--- config.mk ---
export PLATFORM = asap7
export DESIGN_NAME = rmw_word_writer
export DESIGN_NICKNAME = d
export VERILOG_FILES = /design/src/rtl/rmw_pkg.sv /design/src/rtl/rmw_word_writer.sv
export SDC_FILE = /design/constraint.sdc
export NUM_CORES = 1
export LEC_CHECK = 0
export ABC_CLOCK_PERIOD_IN_PS = 150
export BUFFER_PORTS_ARGS = -buffer_cell BUFx2_ASAP7_75t_R
export CORE_MARGIN = 2
export CORE_UTILIZATION = 48
export CORNER = BC
export CTS_CLUSTER_DIAMETER = 15
export DETAILED_ROUTE_END_ITERATION = 12
export PLACE_DENSITY_LB_ADDON = 0.25
export SETUP_SLACK_MARGIN = 30.0
export SYNTH_ARGS = -nofsm -noshare
export SYNTH_HDL_FRONTEND = slang
export SYNTH_SLANG_ARGS = --single-unit
--- constraint.sdc ---
# times in ps, capacitances in fF
create_clock -name clk -period 150 [get_ports clk]
set_input_delay 0 -clock clk [delete_from_list [all_inputs] [get_ports clk]]
set_output_delay 0 -clock clk [all_outputs]
set_load 2 [all_outputs]
--- src/rtl/rmw_pkg.sv ---
// rtl/rmw_pkg.sv - shared word-store client definitions
//
// Purpose: widths, default read latency and FSM state encoding shared by the
// distributor clients of the 1024x12 word store.
// Ports: none (package).
package rmw_pkg;

  localparam int WORD_W     = 12;
  localparam int ADDR_W     = 10;
  localparam int RD_LAT_DEF = 3;

  typedef enum logic [1:0] {
    IDLE    = 2'd0,
    RD_WAIT = 2'd1,
    WRITE   = 2'd2,
    HOLD    = 2'd3
  } rmw_state_t;

endpackage

--- src/rtl/rmw_word_writer.sv ---
// rtl/rmw_word_writer.sv - masked read-modify-write client for the word store
//
// Purpose: accepts one masked word update per request, reads the stored word
// through the distributor old-word path, merges the masked bits and writes
// the result back, holding busy (the distributor grant) for the whole
// transaction.
// Optional feature macro: FULL_MASK_BYPASS_EN -- a request with an all-ones
// mask skips the read and writes req_data directly.
// Ports:
//   clk, reset                       clock, synchronous active-high reset
//   req, req_addr, req_data, req_mask  update request (level, sampled in IDLE)
//   ack, done                        one-cycle accept / completion pulses
//   busy                             distributor grant line
//   wrdOut, wrdAddr, wren            write path to the store
//   oldWrd, oldWrdAddr, oldRdEn      read path from the store
module rmw_word_writer
  import rmw_pkg::*;
#(
  parameter int RD_LAT = RD_LAT_DEF
) (
  input  logic              clk,
  input  logic              reset,
  input  logic              req,
  input  logic [ADDR_W-1:0] req_addr,
  input  logic [WORD_W-1:0] req_data,
  input  logic [WORD_W-1:0] req_mask,
  output logic              ack,
  output logic              done,
  output logic              busy,
  output logic [WORD_W-1:0] wrdOut,
  output logic [ADDR_W-1:0] wrdAddr,
  output logic              wren,
  input  logic [WORD_W-1:0] oldWrd,
  output logic [ADDR_W-1:0] oldWrdAddr,
  output logic              oldRdEn
);

  localparam logic [2:0] LAT_LOAD = 3'(RD_LAT - 1);

  rmw_state_t        state_q, state_d;
  logic [2:0]        cnt_q, cnt_d;
  logic [ADDR_W-1:0] addr_q, addr_d;
  logic [WORD_W-1:0] data_q, data_d;
  logic [WORD_W-1:0] mask_q, mask_d;
  logic              ack_q, ack_d;
  logic              done_q, done_d;
  logic              busy_q, busy_d;
  logic              wren_q, wren_d;
  logic              rd_en_q, rd_en_d;
  logic [WORD_W-1:0] wrd_out_q, wrd_out_d;
  logic [ADDR_W-1:0] wrd_addr_q, wrd_addr_d;
  logic [ADDR_W-1:0] old_addr_q, old_addr_d;

  always_comb begin
    state_d    = state_q;
    cnt_d      = cnt_q;
    addr_d     = addr_q;
    data_d     = data_q;
    mask_d     = mask_q;
    ack_d      = 1'b0;
    done_d     = 1'b0;
    busy_d     = busy_q;
    wren_d     = 1'b0;
    rd_en_d    = 1'b0;
    wrd_out_d  = wrd_out_q;
    wrd_addr_d = wrd_addr_q;
    old_addr_d = old_addr_q;

    unique case (state_q)
      IDLE: begin
        if (req) begin
          addr_d = req_addr;
          data_d = req_data;
          mask_d = req_mask;
          ack_d  = 1'b1;
          busy_d = 1'b1;
`ifdef FULL_MASK_BYPASS_EN
          if (&req_mask) begin
            // Every bit is replaced, so the stored word is irrelevant.
            wren_d     = 1'b1;
            wrd_out_d  = req_data;
            wrd_addr_d = req_addr;
            state_d    = WRITE;
          end else begin
            rd_en_d    = 1'b1;
            old_addr_d = req_addr;
            cnt_d      = LAT_LOAD;
            state_d    = RD_WAIT;
          end
`else
          rd_en_d    = 1'b1;
          old_addr_d = req_addr;
          cnt_d      = LAT_LOAD;
          state_d    = RD_WAIT;
`endif
        end
      end
      RD_WAIT: begin
        // Counter reaches 0 exactly on the edge where oldWrd is valid.
        if (cnt_q == 3'd0) begin
          wrd_out_d  = (oldWrd & ~mask_q) | (data_q & mask_q);
          wrd_addr_d = addr_q;
          wren_d     = 1'b1;
          state_d    = WRITE;
        end else begin
          cnt_d = cnt_q - 3'd1;
        end
      end
      WRITE: begin
        // Keep the grant one more cycle so the distributor registers the write.
        state_d = HOLD;
      end
      HOLD: begin
        busy_d  = 1'b0;
        done_d  = 1'b1;
        state_d = IDLE;
      end
      default: state_d = IDLE;
    endcase
  end

  always_ff @(posedge clk) begin
    if (reset) begin
      state_q    <= IDLE;
      cnt_q      <= 3'd0;
      addr_q     <= '0;
      data_q     <= '0;
      mask_q     <= '0;
      ack_q      <= 1'b0;
      done_q     <= 1'b0;
      busy_q     <= 1'b0;
      wren_q     <= 1'b0;
      rd_en_q    <= 1'b0;
      wrd_out_q  <= '0;
      wrd_addr_q <= '0;
      old_addr_q <= '0;
    end else begin
      state_q    <= state_d;
      cnt_q      <= cnt_d;
      addr_q     <= addr_d;
      data_q     <= data_d;
      mask_q     <= mask_d;
      ack_q      <= ack_d;
      done_q     <= done_d;
      busy_q     <= busy_d;
      wren_q     <= wren_d;
      rd_en_q    <= rd_en_d;
      wrd_out_q  <= wrd_out_d;
      wrd_addr_q <= wrd_addr_d;
      old_addr_q <= old_addr_d;
    end
  end

  assign ack        = ack_q;
  assign done       = done_q;
  assign busy       = busy_q;
  assign wren       = wren_q;
  assign oldRdEn    = rd_en_q;
  assign wrdOut     = wrd_out_q;
  assign wrdAddr    = wrd_addr_q;
  assign oldWrdAddr = old_addr_q;

endmodule
==> results.txt, run 1 <==
Status = complete, but fails checks
Failing checks = negative setup slack
Top-Level Pins = 86
Final Max Tran Viols = 0
CTS Buf Count = 9
Routed length per instance = 1.747 µm
Synth top area cells = DFFHQNx1, OA211x2, NAND2x1, AOI211x1, INVx1
CP max-delay cell = DFFHQNx1
Clock Root Buffer = BUFx2
Synth warn = 1
Setup tns final = -232.3 ps
Fill count = 353
Worst EP required = 194 ps
F_max = 6357 MHz
Worst Setup Path Type = flip-flop to flip-flop
Initial core utilization = 0.5051
Maximum VDD drop = 8748 µV
Share of layout cells above drive strength 1 = 0.6513
Cell-internal power = 0.001314 W
Setup Skew = 3.374 ps
Setup WS post-layout = -7.302 ps
Top-count cell post-synth = DFFHQNx1
ANT nets after route = 0
Clock Latency Late Sink = 45 ps
Die H = 13 µm
Syn nets = 331
Switching component of the power = 0.0005356 W
Post-synthesis average cell area = 0.1379 µm²
Vias per cell = 5.945
Overflow after GRT = 0
Unique masters post-synth = 23
Core area = 76.98 µm²
Largest net degree at the start of global routing = 29
Worst Hold Class = primary input to flip-flop
Worst-path clk slew = 23 ps
First-pass DRT Iterations = 4
Nature of the critical path endpoint = flip-flop
DRC Markers = 0
Die width = 13 µm
Setup WS pre-CTS = -5.550 ps
Pwr dens = 30670 mW/mm²
Top post-synthesis cells by count = DFFHQNx1, OA211x2, NAND2x1
Post-layout min period = 157.3 ps
Worst EP arrival = 202 ps
NumNets Final = 567
Startpoint Class = flip-flop
CTS tree = built
Leak = 38.62 nW
Mapped Area = 38.89 µm²
CP cell instances = INVx4, OR3x2, BUFx6f, OR2x2, OA211x2
Die ar. = 169.0 µm²
Register area share after synthesis = 0.4874
# setup viols final = 53
Gr usage total = 0.07103
Clk pwr share = 0.227
First-pass GRT wire length = 1537 µm
P&R area growth vs syn = 55.12%
Fin crit share = 1.049
WHS = 2.411 ps
Post-Route WL = 1024 µm
Combinational power share = 0.322
Diode count = 0
Synth area leader = DFFHQNx1
Hold Fails Final Rpt = 0
Max Cap Viol = 0
Clk buf depth = 2
Tot Pwr = 0.001850 W
Switching share of power = 0.2895
RSZ-0062 raised after global routing = true
Hpwl dp = 613.8 µm
Most used DFF post-synth = DFFHQNx1
Flop pwr share = 0.452
Via count = 3484
Routability cong. = 0.5424
Vias in the first global route = 3301
FF+latch count, synth = 65
Yosys top cell area share = 0.4874
Port Buffer Count = 85
Largest fanout on the critical path = 10
Worst Tran Pin Value = 45.59 ps
Clock sink count = 65
Initial DRC count = 94
Worst slew margin = 0.8575
Cell row count = 32
Async set-reset flop share out of synthesis = 0
Synth Instances = 282
H-Tree Depth = 3
Slowest stage delay, CP = 49 ps
sequential cells by signal (all words and copies together) (netlist names):
signal      cells
data_q         12
wrdOut         12
state_q         2
oldRdEn         1
wrdAddr        10
cnt_q           3
busy            1
mask_q         12
done            1
oldWrdAddr     10
wren            1
cell usage in the layout, fill, tap and decap left out:
cell type	count
AND2x2	5
OR3x1	5
OR4x1	3
AO22x2	1
AOI211x1	12
AOI21x1	1
BUFx4f	4
INVx4	1
OR3x2	1
BUFx6f	17
BUFx2	208
BUFx3	29
AND3x2	1
OAI21x1	1
DFFHQNx2	1
OA211x2	56
NAND2x1	46
DFFHQNx1	64
NAND2x2	1
AND3x4	2
AO21x1	3
INVx1	43
AND3x1	2
BUFx12	1
AND4x1	2
INVx3	2
OR2x2	10
final timing paths:
| path | from | depth (start not counted) | slack (ps) | endpoint |
|---|---|---|---|---|
| worst min register to register | wrdOut[4] | 1 | 41 | wrdOut[4] |
| worst min-delay path | req_addr[0] | 4 | 2 | oldWrdAddr[0] |
| worst max register to register | state_q[0] | 5 | -7 | oldWrdAddr[0] |
| worst max-delay path | state_q[0] | 5 | -7 | oldWrdAddr[0] |
worst max-delay path: cells and delay by family, from the launching register on:
kind | cells | cell delay (ps)
buffers and inverters | 2 | 28
flip-flops | 1 | 49
AO/OA/AOI/OAI | 1 | 24
AND/OR/NAND/NOR | 2 | 52
cell type report:
| type | instances | area [µm²] | share of cell area |
|---|---|---|---|
| timing repair buffer | 245 | 19.52 | 0.3237 |
| clock buffer | 14 | 1.356 | 0.02248 |
| inverter | 45 | 2.041 | 0.03384 |
| clock inverter | 1 | 0.07290 | 0.001209 |
| sequential | 65 | 18.97 | 0.3145 |
| tap | 64 | 1.866 | 0.03094 |
| multi-input combinational | 152 | 16.49 | 0.2734 |
per-stage QoR:
stage	utilization	instance area, µm²	std cells
after CTS	0.7517	57.87	558
after global placement	0.6172	47.52	432
after global routing	0.7835	60.32	586
after floorplan	-	39.21	282
after detailed placement	0.6172	47.52	432
final	0.7835	60.32	586
kinds of logic (layout without fill, tap and decap cells):
| kind of cell | count (synthesis) | in the layout | synth area share |
|---|---|---|---|
| simple gates | 78 | 78 | 0.1781 |
| compound gates | 74 | 74 | 0.2381 |
| flops | 65 | 65 | 0.4874 |
| buf+inv | 65 | 305 | 0.09636 |
layer usage:
metal  vias to the layer above  GRT usage  wire length [µm]
M3                         219     0.1420               509
M1                        1419          -                 -
M6                           0          0                 0
M7                           -          0                 0
M2                        1781     0.1358               343
M5                           0    0.03730                71
M4                          65    0.03284                99
power groups by stage:
stage | Sequential (W) | Clock, W | Combinational (W)
floorplan | 0.000858 | 0 | 0.000326
global placement | 0.000861 | 0 | 0.000447
detailed placement | 0.000861 | 0 | 0.000451
CTS | 0.000836 | 0.000424 | 0.000549
global route | 0.000840 | 0.000445 | 0.000622
finish | 0.000835 | 0.000420 | 0.000595
what timing repair did:
item | in CTS | in global routing
hold buffers | 101 | 15
gates resized for setup | 15 | 11
hold endpoints to repair | 51 | 15
pin swaps | 8 | 6
setup endpoints to repair | 62 | 74
cloned | 4 | 2
setup buffers | 6 | 11
(Power assumes the default switching activity.)
==> inputs of run 2 (changes only) <==
--- a/config.mk
+++ b/config.mk
@@ -5,7 +5,7 @@
 export SDC_FILE = /design/constraint.sdc
 export NUM_CORES = 1
 export LEC_CHECK = 0
-export ABC_CLOCK_PERIOD_IN_PS = 150
+export ABC_CLOCK_PERIOD_IN_PS = 130
 export BUFFER_PORTS_ARGS = -buffer_cell BUFx2_ASAP7_75t_R
 export CORE_MARGIN = 2
 export CORE_UTILIZATION = 48
==> constraint.sdc (replaced) <==
# times in ps, capacitances in fF
create_clock -name clk -period 130 [get_ports clk]
set_input_delay 0 -clock clk [delete_from_list [all_inputs] [get_ports clk]]
set_output_delay 0 -clock clk [all_outputs]
set_load 2 [all_outputs]
==> results.txt, run 2 (synthesis results as in run 1) <==
Status = complete, but fails checks
Failing checks = negative setup slack
Worst Tran Pin Value = 45.19 ps (-0.4055 ps)
CTS Buf Count = 9 (unchanged)
Gr usage total = 0.07368 (+0.002651)
Pwr dens = 36190 mW/mm² (+18%)
Clk buf depth = 2 (unchanged)
Nature of the critical path endpoint = flip-flop
RSZ-0062 raised after global routing = true
First-pass DRT Iterations = 4 (unchanged)
Routed length per instance = 2.023 µm (+16%)
Largest fanout on the critical path = 10 (unchanged)
CTS tree = built
Fin crit share = 1.244 (+0.1951)
ANT nets after route = 0 (unchanged)
Max Cap Viol = 0 (unchanged)
Core area = 76.98 µm² (unchanged)
Setup Skew = 3.879 ps (+0.5050 ps)
Routability cong. = 0.5389 (-0.65%)
Post-Route WL = 1254 µm (+22%)
Maximum VDD drop = 12170 µV (+39%)
Initial core utilization = 0.5051 (unchanged)
Die H = 13 µm (unchanged)
Cell row count = 32 (unchanged)
Initial DRC count = 124 (+32%)
Final Cell Area = 64.56 µm² (+7.0%)
First-pass GRT wire length = 1592 µm (+3.6%)
# setup viols final = 63 (+19%)
NumNets Final = 600 (+5.8%)
Commonest non-fill, non-tap cells in the layout = BUFx2, BUFx3, DFFHQNx1, OA211x2, NAND2x1
Startpoint Class = flip-flop
Via count = 3850 (+11%)
H-Tree Depth = 3 (unchanged)
Worst slew margin = 0.8588 (+0.001267)
Worst Setup Path Type = flip-flop to flip-flop
Placed cell area = 47.57 µm² (+0.12%)
Setup WS post-layout = -31.69 ps (-24.39 ps)
Port Buffer Count = 85 (unchanged)
Post-layout util = 0.8386 (+0.05511)
Clock Root Buffer = BUFx2
Hold Fails Final Rpt = 0 (unchanged)
Diode count = 0 (unchanged)
Die width = 13 µm (unchanged)
Post-layout min period = 161.7 ps (+4.388 ps)
DRC Markers = 0 (unchanged)
Leak = 43.53 nW (+13%)
P&R area growth vs syn = 66.03%
Worst EP arrival = 200 ps (-2 ps)
Share of layout cells above drive strength 1 = 0.6709 (+0.01952)
Largest net degree at the start of global routing = 51 (+76%)
Die ar. = 169.0 µm² (unchanged)
Top-Level Pins = 86 (unchanged)
F_max = 6185 MHz (-2.7%)
Worst-path clk slew = 29 ps (+6 ps)
Overflow after GRT = 0 (unchanged)
Vias per cell = 6.210 (+4.4%)
Final Max Tran Viols = 0 (unchanged)
Hpwl dp = 617.8 µm (+0.65%)
Most common cell after layout, fill and taps aside = BUFx2
Clock Latency Late Sink = 47 ps (+2 ps)
Worst Hold Class = primary input to flip-flop
Fill count = 302 (-14%)
Clock sink count = 65 (unchanged)
Worst EP required = 168 ps (-26 ps)
Vias in the first global route = 3495 (+5.9%)
==> run 2: changes by cell type in the layout (fill, tap and decap cells not counted), sizes merged <==
cell / before / now
BUF: 259 / 288
OR3: 6 / 7
INV: 46 / 50
==> run 2: where the power goes <==
group	internal, W	switching (W)	total [W]
clock	0.000239	0.000314	0.000552
combinational	0.000489	0.000331	0.000820
sequential	0.000899	0.0000649	0.000964
==> run 2: critical path, cell delays in order, from the launching register on <==
cell and delay, ps:
DFFHQNx1 51, INVx4 8, OR3x2 35, BUFx6f 23
NAND2x1 12, OA211x2 21
==> run 2: final timing paths <==
| kind | start | endpoint | slack (ps) | cells after the start |
|---|---|---|---|---|
| worst min register to register | wrdOut[4] | wrdOut[4] | 51 | 2 |
| worst max-delay path | state_q[0] | mask_q[1] | -32 | 5 |
| worst min-delay path | oldWrd[7] | wrdOut[7] | 3 | 6 |
| worst max register to register | state_q[0] | mask_q[1] | -32 | 5 |
==> run 2: layer usage <==
metal  up-vias  global-route usage  routed length (µm)
M1        1488                   -                   -
M3         290              0.1488                 654
M6           4                   0                   1
M4          91             0.03427                 134
M2        1973              0.1352                 379
M5           4             0.04291                  78
M7           -                   0                   5
==> run 2: final cells by class <==
type	count	area, µm²	area share
clock inverters	5	0.4228	0.006549
flip-flops and latches	65	18.97	0.2938
inverters	45	2.041	0.03162
repair buffers	277	23.36	0.3618
clock buffers	11	1.210	0.01874
multi-input cells	153	16.69	0.2586
well taps	64	1.866	0.02891
==> run 2: repair_timing <==
item	4_1_cts	5_1_grt
setup buffers	30	12
resized for setup	56	21
hold endpoints to repair	50	21
pin swaps	17	18
endpoints found under the setup margin	102	102
gates cloned	5	3
hold buffers	101	21
==> run 2: metrics by stage <==
| stage | total power (W) | instances | hold WS, ps | worst slack, ps | TNS (ps) |
|---|---|---|---|---|---|
| final | 0.002336 | 620 | 2.651 | -31.69 | -1588 |
| after detailed placement | 0.001513 | 432 | 15.46 | -28.74 | -1488 |
| after global placement | 0.001509 | 432 | 15.77 | -27.59 | -1383 |
| after floorplan | 0.001366 | 282 | 11.08 | -29.71 | -1581 |
| after CTS | 0.002233 | 584 | -6.846 | -26.96 | -1353 |
| after global routing | 0.002395 | 620 | -0.06460 | -34.72 | -1806 |
==> inputs of run 3 (changes only) <==
--- a/config.mk
+++ b/config.mk
@@ -7,12 +7,14 @@
 export LEC_CHECK = 0
 export ABC_CLOCK_PERIOD_IN_PS = 130
 export BUFFER_PORTS_ARGS = -buffer_cell BUFx2_ASAP7_75t_R
+export CAP_MARGIN = 25
 export CORE_MARGIN = 2
-export CORE_UTILIZATION = 48
+export CORE_UTILIZATION = 40
 export CORNER = BC
 export CTS_CLUSTER_DIAMETER = 15
 export DETAILED_ROUTE_END_ITERATION = 12
 export PLACE_DENSITY_LB_ADDON = 0.25
+export REMOVE_ABC_BUFFERS = 1
 export SETUP_SLACK_MARGIN = 30.0
 export SYNTH_ARGS = -nofsm -noshare
 export SYNTH_HDL_FRONTEND = slang
==> results.txt, run 3 (synthesis results as in run 1) <==
Status = complete, but fails checks
Failing checks = negative setup slack
Worst EP arrival = 200 ps (about the same)
Via count = 3626 (-5.8%)
Hpwl dp = 643.6 µm (+4.2%)
DRC Markers = 0 (unchanged)
Vias in the first global route = 3437 (-1.7%)
R2r worst-path depth = 5 (unchanged)
Clock Latency Late Sink = 45 ps (-2 ps)
Largest net degree at the start of global routing = 39 (-24%)
Worst EP required = 174 ps (+5 ps)
Worst Hold Class = primary input to flip-flop
Cell depth of the worst setup path = 5 (unchanged)
Die width = 13.86 µm (+6.6%)
M2 wire length = 391 µm (+3.2%)
RSZ-0062 raised after global routing = true
Setup WS post-layout = -26.52 ps (+5.167 ps)
Largest fanout on the critical path = 12 (+2)
Initial DRC count = 83 (-33%)
Worst Tran Pin Value = 42.52 ps (-2.670 ps)
Post-Route WL = 1070 µm (-15%)
Commonest non-fill, non-tap cells in the layout = BUFx2, BUFx3, DFFHQNx1, OA211x2, NAND2x1
Initial core utilization = 0.4210 (-0.08412)
Routed length per instance = 1.729 µm (-15%)
Die H = 13.86 µm (+6.6%)
F_max = 6389 MHz (+3.3%)
Setup tns final = -1261 ps (+326.4 ps)
ANT nets after route = 0 (unchanged)
Slowest stage delay, CP = 47 ps (-4 ps)
Startpoint Class = flip-flop
Die ar. = 192.1 µm² (+14%)
CP endpoint = oldWrdAddr[0]
Leak = 42.83 nW (-1.6%)
H-Tree Depth = 3 (unchanged)
Global route hottest layer = M3
Share of layout cells above drive strength 1 = 0.6612 (-0.009661)
CP top delay family = simple AND/OR/NAND/NOR gates
CTS tree = built
M3 usage = 0.1303 (-0.01851)
Worst-path clk slew = 25 ps (-4 ps)
CP Launch Point = state_q[0]
Pwr dens = 35410 mW/mm² (-2.2%)
Reg2reg start = state_q[0]
Clock sink count = 65 (unchanged)
CP max-delay cell = DFFHQNx1
P&R area growth vs syn = 64.23%
Setup Skew = 3.914 ps (+0.03490 ps)
First-pass DRT Iterations = 4 (unchanged)
Clk buf depth = 2 (unchanged)
Max Cap Viol = 0 (unchanged)
Port Buffer Count = 85 (unchanged)
Grt M4 use = 0.03513 (+0.0008646)
Worst Setup Path Type = flip-flop to flip-flop
NumNets Final = 594 (-1.0%)
M4 wire len = 120 µm (-10%)
Maximum VDD drop = 10980 µV (-9.8%)
Gr usage total = 0.06478 (-0.008894)
Overflow after GRT = 0 (unchanged)
Diode count = 0 (unchanged)
Top-Level Pins = 86 (unchanged)
Post-layout min period = 156.5 ps (-5.167 ps)
Cell row count = 35 (+9.4%)
Worst slew margin = 0.8671 (+0.008342)
M3 Wirelength = 510 µm (-22%)
WHS = 1.552 ps (-1.099 ps)
R2R Setup Slk = -27 ps (+5 ps)
Fill count = 467 (+55%)
Core area = 92.36 µm² (+20%)
CTS Buf Count = 9 (unchanged)
# setup viols final = 62 (-1.6%)
First-pass GRT wire length = 1642 µm (+3.1%)
Final Max Tran Viols = 0 (unchanged)
M2 GRT Util = 0.1282 (-0.006960)
Vias per cell = 5.858 (-5.7%)
Hold Path Depth = 5 (-1)
Hold Fails Final Rpt = 0 (unchanged)
Nature of the critical path endpoint = flip-flop
Routability cong. = 0.5607 (+4.0%)
Fin crit share = 1.204 (-0.03975)
R2r endpoint = oldWrdAddr[0]
CP cell instances = INVx3, OR3x2, BUFx6f, OR2x2, OA211x2
Clock Root Buffer = BUFx2
Critical path buffer and inverter count = 2 (unchanged)
Most common cell after layout, fill and taps aside = BUFx2
Setup WS pre-CTS = -26.96 ps (+1.777 ps)
run 3: cell count changes in the layout (fill, tap and decap cells not counted), sizes merged:
cell  delta
BUF      -2
OR3      -1
INV      -4
run 3: layer usage:
metal,part of all wire,vias up
M4,0.11,48
M7,0,-
M3,0.48,224
M1,-,1473
M5,0.045,0
M2,0.37,1881
M6,0,0
run 3: where the power goes:
group,internal [W],switching (W)
Clock,0.000245,0.000266
Sequential,0.000899,0.0000592
Combinational,0.000479,0.000313
Total,0.00162,0.000638
run 3: timing repair:
| action | CTS | global route |
|---|---|---|
| endpoints found under the hold margin | 50 | 13 |
| cloned | 4 | 1 |
| hold buffers | 101 | 13 |
| pin swaps | 7 | 6 |
| setup buffers | 31 | 14 |
| endpoints found under the setup margin | 102 | 102 |
| gates resized for setup | 62 | 5 |
run 3: layout make-up:
class                           instances  area, µm²  share of cell area
Sequential cell                        65      18.95              0.2968
Inverter                               45      2.012             0.03151
Tap cell                               70      2.041             0.03196
Timing Repair Buffer                  272      22.95              0.3594
Clock buffer                           14      1.429             0.02237
Multi-Input combinational cell        152      16.40              0.2568
Clock inverter                          1    0.07290            0.001142
run 3: tightest hold or removal path, delay by kind of cell:
kind            cells  cell delay [ps]
buf+inv             4               52
compound gates      1                8
run 3: worst min-delay path by stage:
stage / from / endpoint / slack, ps
4_1_cts: req_mask[8] / mask_q[8] / -4
3_3_place_gp: reset / cnt_q[0] / 16
3_5_place_dp: reset / cnt_q[0] / 16
2_1_floorplan: reset / cnt_q[0] / -5
6_report: reset / wrdOut[10] / 2
5_1_grt: req_addr[8] / oldWrdAddr[8] / -0.4
run 3: stage by stage:
stage	instances	cell area [µm²]	utilization	power [W]
floorplan	262	37.15	-	0.001324
global placement	440	47.87	0.5182	0.001514
detailed placement	440	47.87	0.5182	0.001516
CTS	591	61.40	0.6647	0.002209
global route	619	63.86	0.6914	0.002328
finish	619	63.86	0.6914	0.002261
